**config.mk**
```make
export PLATFORM = ihp-sg13g2
export DESIGN_NAME = mux_4x1
export DESIGN_NICKNAME = d
export VERILOG_FILES = /design/src/rtl/mux_4x1.sv
export SDC_FILE = /design/constraint.sdc
export NUM_CORES = 1
export LEC_CHECK = 0
export ABC_AREA = 0
export BUFFER_PORTS_ARGS = -buffer_cell sg13g2_buf_2
export CORE_AREA = 20 20 83 86
export CTS_CLUSTER_SIZE = 5
export DETAILED_ROUTE_END_ITERATION = 8
export DIE_AREA = 0 0 103 106
export GPL_ROUTABILITY_DRIVEN = 1
export PLACE_DENSITY = 0.3
export RECOVER_POWER = 50
export SYNTH_ARGS = -nofsm -noshare
export SYNTH_HDL_FRONTEND = slang
export SYNTH_SLANG_ARGS = --single-unit
```
**constraint.sdc**
```tcl
create_clock -name clk -period 1.1 [get_ports clk]
set_clock_uncertainty 0.15 [all_clocks]
set_input_delay 0.275 -clock clk [delete_from_list [all_inputs] [get_ports clk]]
set_output_delay 0.275 -clock clk [all_outputs]
set_load 0.03 [all_outputs]
```
**src/rtl/mux_4x1.sv**
```systemverilog
// mux_4x1: four-source line multiplexer with a 2-bit select.
//
// m_out is the zero-latency selected source. m_out_q, sel_q and q_valid form
// a one-stage registered copy for downstream pipeline stages.
//
// Ports:
//   clk      rising-edge clock for the registered path
//   rst_n    synchronous active-low reset for the registered path
//   in_0..3  data sources, chosen by select = 00/01/10/11
//   select   source select code
//   en       capture enable for the registered path
//   m_out    combinational selected data
//   m_out_q  registered selected data
//   q_valid  high when m_out_q holds data captured under en
//   sel_q    select code captured together with m_out_q
module mux_4x1 #(
  parameter int unsigned WIDTH = 1
) (
  input  logic             clk,
  input  logic             rst_n,
  input  logic [WIDTH-1:0] in_0,
  input  logic [WIDTH-1:0] in_1,
  input  logic [WIDTH-1:0] in_2,
  input  logic [WIDTH-1:0] in_3,
  input  logic [1:0]       select,
  input  logic             en,
  output logic [WIDTH-1:0] m_out,
  output logic [WIDTH-1:0] m_out_q,
  output logic             q_valid,
  output logic [1:0]       sel_q
);

  // A select carrying X/Z matches none of the explicit items and falls to the
  // default, so an unknown code yields all-zeros instead of propagating X.
  always_comb begin
    m_out = '0;
    case (select)
      2'b00:   m_out = in_0;
      2'b01:   m_out = in_1;
      2'b10:   m_out = in_2;
      2'b11:   m_out = in_3;
      default: m_out = '0;
    endcase
  end

  // Reset wins over en. With en low the data and select hold, but q_valid
  // drops so downstream sees that nothing new was captured on this edge.
  always_ff @(posedge clk) begin
    if (!rst_n) begin
      m_out_q <= '0;
      sel_q   <= 2'b00;
      q_valid <= 1'b0;
    end else if (en) begin
      m_out_q <= m_out;
      sel_q   <= select;
      q_valid <= 1'b1;
    end else begin
      q_valid <= 1'b0;
    end
  end

endmodule

```
==> impl_metrics.py, run 1 <==
metrics = {
    "layout": {
        "final_util": 0.149,
        "stdcell_area_um2": 562,
        "synthToLayoutAreaGrowth_pct": 68.5,
        "nFillCells": 281,
        "fin_cells": 34,
        "diodes": 0,
        "layout-drive-gt1-share": 0.441,
        "nNetsFinal": 45,
    },
    "pwr": {
        "leakage_uw": 0.203,
        "combPwrFrac": 0.175,
        "p_sw_uw": 67.0,
        "switching_share": 0.184,
        "power_frac_clock": 0.252,
        "power_uw": 365,
        "peakVddDrop_mv": 1.72,
        "power.internal_uw": 297,
        "pwr_density_cell_nw_per_um2": 648,
        "pwr-share-seq": 0.573,
    },
    "logic_synthesis": {
        "synth_cell_types": 6,
        "seq_area_frac_synth": 0.587,
        "synth-seq-cells": 4,
        "syn-cell-area_um2": 334,
        "yosys.area.top_type": "dfrbpq_1",
        "syn-mean-instance-area_um2": 25.7,
        "ys_top_cells_by_area": "dfrbpq_1, mux4_1, and2_1",
        "ys_warn_count": 1,
        "synth_top_area_share": 0.587,
        "syn-instance-count": 13,
    },
    "clock_network": {
        "cts_inserted_buffers": 3,
        "clock_path_buffers": 2,
        "path_clk_slew_ns": 0.03,
        "cts_tree": "done",
        "postCtsHoldBufs": 0,
        "root_buffer": "buf_2",
        "cts.sinks": 4,
        "htree_levels": 1,
        "clk_latency_ns": 0.14,
    },
    "sta": {
        "hold_viol": 0,
        "drv_fanout": 0,
        "max_freq_mhz": 917,
        "slew-limit-headroom": 0.944,
        "rsz0062_at_grt": "yes",
        "finalCritPeriodShare": 0.991,
        "fin_crit_ns": 1.09,
        "worst_pin_slew_ns": 0.140,
        "tns_ns": 0,
        "slew_violations": 0,
        "setup_viol": 0,
    },
    "min_path": {
        "min_path_type": "input port to flip-flop",
    },
    "status": {
        "status": "completed",
    },
    "job": {
        "maxCapViolations": 0,
    },
    "floorplan": {
        "fp.dieW_um": 103,
        "fp.dieArea_um2": 10900,
        "initial_utilization": 0.0885,
        "io_pins": 14,
        "num_rows": 16,
        "core_area_um2": 3770,
        "die_y_um": 106,
        "tap_cells": 0,
    },
    "worst_setup_path": {
        "crit_type": "input port to output port",
        "critPathCaptureType": "output port",
        "critPathMaxFanout": 2,
        "startpoint_type": "input port",
        "required_ns": 0.67,
        "crit_arrival_ns": 0.67,
    },
    "routing": {
        "drtIter0Drc": 4,
        "via_per_inst": 4.50,
        "ant_nets": 0,
        "first_pass_iters": 2,
        "vias": 153,
        "drc": 0,
        "wl_per_cell_um": 26.6,
        "routed_wl_um": 903,
    },
    "grt": {
        "grt_pass1_vias": 196,
        "grt_antenna_before_repair": 0,
        "overflow": 0,
        "grt_usage": 0.0134,
        "grt_max_degree": 5,
        "grt_pass1_wl_um": 1340,
    },
    "placed_design": {
        "place_area_um2": 488,
        "numPortBuffers": 13,
        "gp_congestion": 0.571,
        "dp_cells": 31,
    },
}
## what timing repair did
action | in CTS | in global routing
cloned | 0 | 0
setup endpoints to repair | 1 | 1
setup buffers | 0 | 0
resized for setup | 4 | 0
## final cells by class
class	instances	area [µm²]	share of cell area
flip-flops and latches	4	196	0.348
multi-input cells	8	131	0.232
clock buffers	3	27.2	0.0484
repair buffers	15	180	0.319
tie cells	4	29.0	0.0516
## critical path, cell delays in order
cell,delay [ns]
buf_16,0.05
mux4_1,0.24
buf_8,0.10
## kinds of logic (layout without fill, tap and decap cells)
logic type             count (synthesis)  after routing  synth area share
flip-flops                             4              4             0.587
buffers and inverters                  0             18                 0
AND/OR/NAND/NOR                        4              4             0.109
multiplexers                           4              4             0.283
other                                  1              4            0.0217
## power groups by stage
stage | logic, µW | clock network, µW | registers (µW)
floorplan | 20.3 | 0 | 218
global placement | 54.8 | 0 | 211
detailed placement | 54.4 | 0 | 211
CTS | 65.6 | 94.4 | 209
global route | 68.5 | 102 | 209
finish | 63.8 | 91.9 | 209
## registers in the layout, summed over array words and instances (netlist names)
signal   count
sel_q        2
m_out_q      1
q_valid      1
## metal layers
layer / GRT usage / part of all wire / routed length (µm) / vias up
Metal3: 0.0352 / 0.73 / 659 / 0
Metal4: 0 / 0 / 0 / 0
Metal5: 0 / 0 / 0 / -
Metal2: 0.0147 / 0.27 / 244 / 66
Metal1: - / - / - / 87
## cell usage in the layout, fill, tap and decap left out, drive strengths merged
cell and count:
and2 4, mux4 1, mux2 3, tiehi 4, dfrbpq 4, buf 18
## cells in the mapped netlist, drive strengths merged
cell / instances
mux4: 1
dfrbpq: 4
tiehi: 1
mux2: 3
and2: 4
## per-stage QoR
step,hold slack [ns],setup WS (ns)
after detailed placement,0.233,-0.0302
after global placement,0.230,-0.0140
after floorplan,0.212,0.0534
after global routing,0.152,-0.0133
final,0.155,0.00946
after CTS,0.156,0.00152
## path summary, 6_finish.rpt
check,start,end,slack (ns),cells past startpoint
max reg2reg,sel_q[0]$_SDFFE_PN0P_,sel_q[0]$_SDFFE_PN0P_,0.45,2
min reg2reg,m_out_q$_SDFFE_PN0P_,m_out_q$_SDFFE_PN0P_,0.24,2
min,rst_n,sel_q[0]$_SDFFE_PN0P_,0.16,2
max,select[0],m_out,0.009,3
Note: power is estimated with default switching activity, not from simulation.
==> run 2, diff against run 1 <==
Settings changed: RECOVER_POWER 50 to not set.
==> run 2 against run 1 <==
  * Critical path depth unchanged
  * Setup slack improved by 0.00056 ns
  * First-iteration DRC count up 50%
  * Worst hold slack got worse by 0.00087 ns
  * Largest power group unchanged
  * Total power up 0.44%
  * Sequential share of layout area is 0.22 points lower
  * Largest cell class unchanged
  * Combinational power up 1%
  * Die area stayed put
  * Routed wire length rose by 0.44%
  * Fmax hardly changed
  * Sequential power is essentially flat
==> impl_metrics.py, run 2 (synthesized netlist as in run 1, its figures left out) <==
metrics = {
    "status": {
        "status": "completed",
    },
    "layout": {
        "final_util": 0.150,
        "largest_register_ffs": 2,
        "nFillCells": 279,
        "nNetsFinal": 45,
        "fin_cells": 34,
        "final_cell_mix": "buf_2, and2_1, dfrbpq_1, tiehi",
        "largest-register": "sel_q",
        "layout_commonest_cell": "buf_2",
        "synthToLayoutAreaGrowth_pct": 69.6,
        "layout-drive-gt1-share": 0.500,
        "reg.largest.list": "sel_q (2), m_out_q (1), q_valid (1)",
        "diodes": 0,
    },
    "worst_setup_path": {
        "slowest_delay_ns": 0.24,
        "crit_arrival_ns": 0.66,
        "critPathMaxFanout": 2,
        "startpoint_type": "input port",
        "critPathCaptureType": "output port",
        "cp_slowest_cell": "mux4_1",
        "required_ns": 0.67,
        "crit_type": "input port to output port",
        "path_cells": "buf_16 > mux4_1 > buf_8",
        "rr_worst_depth": 2,
    },
    "routing": {
        "first_pass_iters": 2,
        "wl_per_cell_um": 26.7,
        "drtIter0Drc": 6,
        "metal4_length_um": 0,
        "vias": 157,
        "wl_metal3_um": 665,
        "ant_nets": 0,
        "top_layer": "Metal3",
        "wl_metal2_um": 241,
        "via_per_inst": 4.62,
        "drc": 0,
        "routed_wl_um": 907,
    },
    "clock_network": {
        "cts_tree": "done",
        "cts_inserted_buffers": 3,
        "cts.sinks": 4,
        "clock_path_buffers": 2,
        "root_buffer": "buf_2",
        "path_clk_slew_ns": 0.03,
        "clk_latency_ns": 0.14,
        "htree_levels": 1,
    },
    "grt": {
        "overflow": 0,
        "grt_pass1_wl_um": 1340,
        "grt_antenna_before_repair": 0,
        "grt_max_degree": 5,
        "grt_pass1_vias": 196,
        "grt_usage": 0.0134,
    },
    "min_path": {
        "min_path_type": "input port to flip-flop",
        "hold_path_depth": 2,
    },
    "placed_design": {
        "dp_slack_ns": -0.0302,
        "numPortBuffers": 13,
        "gp_congestion": 0.571,
        "dp_cells": 31,
    },
    "sta": {
        "slew-limit-headroom": 0.968,
        "setup_viol": 0,
        "max_freq_mhz": 917,
        "finalCritPeriodShare": 0.991,
        "fin_crit_ns": 1.09,
        "rsz0062_at_grt": "yes",
        "finalWorstSetupSlack_ns": 0.0100,
        "drv_fanout": 0,
        "slew_violations": 0,
        "hold_viol": 0,
        "worst_pin_slew_ns": 0.0811,
    },
    "pwr": {
        "leakage_uw": 0.203,
        "peakVddDrop_mv": 1.73,
        "pwr_density_cell_nw_per_um2": 647,
    },
    "floorplan": {
        "fp.dieArea_um2": 10900,
        "core_area_um2": 3770,
        "num_rows": 16,
        "tap_cells": 0,
        "initial_utilization": 0.0885,
        "fp.dieW_um": 103,
        "io_pins": 14,
        "die_y_um": 106,
    },
    "job": {
        "maxCapViolations": 0,
    },
}
-- run 2: cell types whose count changed in the layout (fill, tap and decap cells not counted) --
| cell | delta |
|---|---|
| buf_2 | +2 |
| buf_1 | -2 |
-- run 2: timing repair --
action | CTS | global route
setup buffers | 0 | 0
endpoints found under the setup margin | 1 | 1
hold buffers | 0 | 0
resized for setup | 4 | 0
-- run 2: power breakdown --
part / switching [µW] / internal (µW)
registers: 2.41 / 206
clock network: 39.3 / 53.2
logic: 26.2 / 38.5
-- run 2: cell type report --
cell class	count	area [µm²]	share of cell area
Tie cell	4	29.0	0.0513
Clock buffer	3	27.2	0.0481
Timing Repair Buffer	15	183	0.324
Sequential cell	4	196	0.346
Multi-Input combinational cell	8	131	0.231
-- run 2: critical path: cells and delay by family --
kind | cells | cell delay (ns)
buffers and inverters | 2 | 0.15
multiplexers | 1 | 0.24
-- run 2: final timing paths --
path                                       startpoint                    end  slack, ns
worst min register to register   m_out_q$_SDFFE_PN0P_   m_out_q$_SDFFE_PN0P_       0.24
worst min-delay path                            rst_n  sel_q[1]$_SDFFE_PN0P_       0.15
worst max register to register  sel_q[0]$_SDFFE_PN0P_  sel_q[0]$_SDFFE_PN0P_       0.46
worst max-delay path                        select[0]                  m_out       0.01
-- run 2: through the flow --
stage                     hold WS, ns  TNS, ns  instance area, µm²  total power, µW
after CTS                       0.156        0                 566              369
after detailed placement        0.233  -0.0322                 488              265
final                           0.154        0                 566              366
after global routing            0.152  -0.0133                 566              380
after floorplan                 0.212        0                 356              238
after global placement          0.230  -0.0140                 488              266
-- run 2: metal layers --
metal	vias up	GRT usage
Metal1	87	-
Metal2	70	0.0147
Metal3	0	0.0352
Metal4	0	0
Metal5	-	0
==> run 3, diff against run 2 <==
Clock period 1.1 ns to 1 ns, I/O delays scaled along.
==> run 3 against run 2 <==
  * The flow now finishes with violations (negative setup slack)
  * Register-to-register slack worse by 0.10 ns
  * Global-route usage decreased by 0.087 points
  * Count of clock-buffer cells in the layout unchanged
  * Critical path type unchanged
  * Non-clock buffer count up 1
==> impl_metrics.py, run 3 (synthesized netlist as in run 1, its figures left out) <==
metrics = {
    "floorplan": {
        "tap_cells": 0,
        "fp.dieW_um": 103,
        "core_area_um2": 3770,
        "num_rows": 16,
        "die_y_um": 106,
        "fp.dieArea_um2": 10900,
        "initial_utilization": 0.0885,
        "io_pins": 14,
    },
    "worst_setup_path": {
        "rr_worst_depth": 2,
        "critPathMaxFanout": 2,
        "r2r_slack_ns": 0.36,
        "critPathCaptureType": "output port",
        "crit_type": "input port to output port",
        "startpoint_type": "input port",
        "crit_arrival_ns": 0.66,
        "rr_endpoint": "sel_q[0]$_SDFFE_PN0P_",
        "worstReg2RegStart": "sel_q[0]$_SDFFE_PN0P_",
        "required_ns": 0.60,
    },
    "sta": {
        "slew_violations": 0,
        "fin_crit_ns": 1.06,
        "drv_fanout": 0,
        "max_freq_mhz": 948,
        "rsz0062_at_grt": "yes",
        "tns_ns": -0.0551,
        "setup_viol": 1,
        "finalWorstSetupSlack_ns": -0.0551,
        "finalCritPeriodShare": 1.06,
        "hold_viol": 0,
        "slew-limit-headroom": 0.965,
        "worst_pin_slew_ns": 0.0872,
    },
    "status": {
        "status": "finished, violations left",
        "violations": "negative setup slack",
    },
    "pwr": {
        "power.internal_uw": 329,
        "combPwrFrac": 0.181,
        "p_sw_uw": 71.7,
        "pwr_density_cell_nw_per_um2": 699,
        "switching_share": 0.179,
        "power_frac_clock": 0.246,
        "power_uw": 401,
        "pwr-share-seq": 0.573,
        "leakage_uw": 0.202,
        "peakVddDrop_mv": 1.73,
    },
    "placed_design": {
        "numPortBuffers": 13,
        "gp_congestion": 0.552,
    },
    "layout": {
        "nFillCells": 284,
        "diodes": 0,
        "layout-drive-gt1-share": 0.486,
        "nNetsFinal": 46,
        "largest_register_ffs": 2,
        "synthToLayoutAreaGrowth_pct": 71.7,
        "layout_commonest_cell": "buf_2",
        "reg.largest.list": "sel_q (2), m_out_q (1), q_valid (1)",
        "final_util": 0.152,
        "largest-register": "sel_q",
        "final_cell_mix": "buf_2, and2_1, dfrbpq_1, tiehi, buf_1",
    },
    "clock_network": {
        "cts_inserted_buffers": 3,
        "cts.sinks": 4,
        "root_buffer": "buf_2",
        "clk_latency_ns": 0.14,
        "path_clk_slew_ns": 0.03,
        "cts_tree": "done",
        "clock_path_buffers": 2,
        "htree_levels": 1,
    },
    "min_path": {
        "holdPathEnd": "sel_q[0]$_SDFFE_PN0P_",
        "min_path_type": "input port to flip-flop",
        "hp-start": "rst_n",
        "hold_path_depth": 2,
    },
    "grt": {
        "grt_max_degree": 5,
        "grt_pass1_wl_um": 1200,
        "grt_antenna_before_repair": 0,
        "grt_usage": 0.0125,
        "overflow": 0,
        "grt_pass1_vias": 185,
    },
    "routing": {
        "drtIter0Drc": 3,
        "wl_per_cell_um": 24.7,
        "ant_nets": 0,
        "routed_wl_um": 863,
        "vias": 157,
        "via_per_inst": 4.49,
        "first_pass_iters": 2,
        "drc": 0,
    },
    "job": {
        "maxCapViolations": 0,
    },
}
run 3: metrics by stage:
step                std cells  setup slack [ns]  hold slack, ns  cell area (µm²)
detailed placement         30            -0.108           0.226              481
finish                     35           -0.0551           0.134              573
global route               35           -0.0789           0.126              573
global placement           30           -0.0931           0.230              481
floorplan                  16           -0.0160           0.187              356
CTS                        34           -0.0687           0.135              566
run 3: worst max-delay path by stage:
stage          slack [ns]  depth (start not counted)                    to      start
6_report            -0.06                          3                 m_out  select[0]
5_1_grt             -0.08                          3                 m_out  select[0]
4_1_cts             -0.07                          3                 m_out  select[0]
3_5_place_dp        -0.11                          3                 m_out  select[0]
3_3_place_gp        -0.09                          3                 m_out  select[0]
2_1_floorplan       -0.02                          3  m_out_q$_SDFFE_PN0P_  select[0]
run 3: timing repair:
item	4_1_cts	5_1_grt
setup buffers	1	1
hold buffers	0	0
cloned	0	0
resized for setup	4	0
setup endpoints to repair	1	1
hold endpoints to repair	0	0
run 3: layer usage:
metal	wire, µm	share of wire	GRT usage	vias to the layer above
Metal1	-	-	-	89
Metal2	225	0.26	0.0124	68
Metal3	637	0.74	0.0339	0
Metal4	0	0	0	0
Metal5	0	0	0	-
run 3: area by class of cell:
cell class | count | area, µm² | area share
tie cells | 4 | 29.0 | 0.0506
repair buffers | 16 | 191 | 0.332
clock buffers | 3 | 27.2 | 0.0475
flip-flops and latches | 4 | 196 | 0.342
multi-input cells | 8 | 131 | 0.228
run 3: worst max-delay path, cell delays in order:
cell and delay, ns:
buf_16 0.05, mux4_1 0.25, buf_8 0.10
run 3: power groups by stage:
stage / clock [µW] / combinational [µW] / sequential [µW]
global route: 113 / 76.6 / 230
detailed placement: 0 / 58.0 / 232
finish: 98.8 / 72.5 / 230
global placement: 0 / 58.5 / 232
CTS: 102 / 72.0 / 230
floorplan: 0 / 22.3 / 240
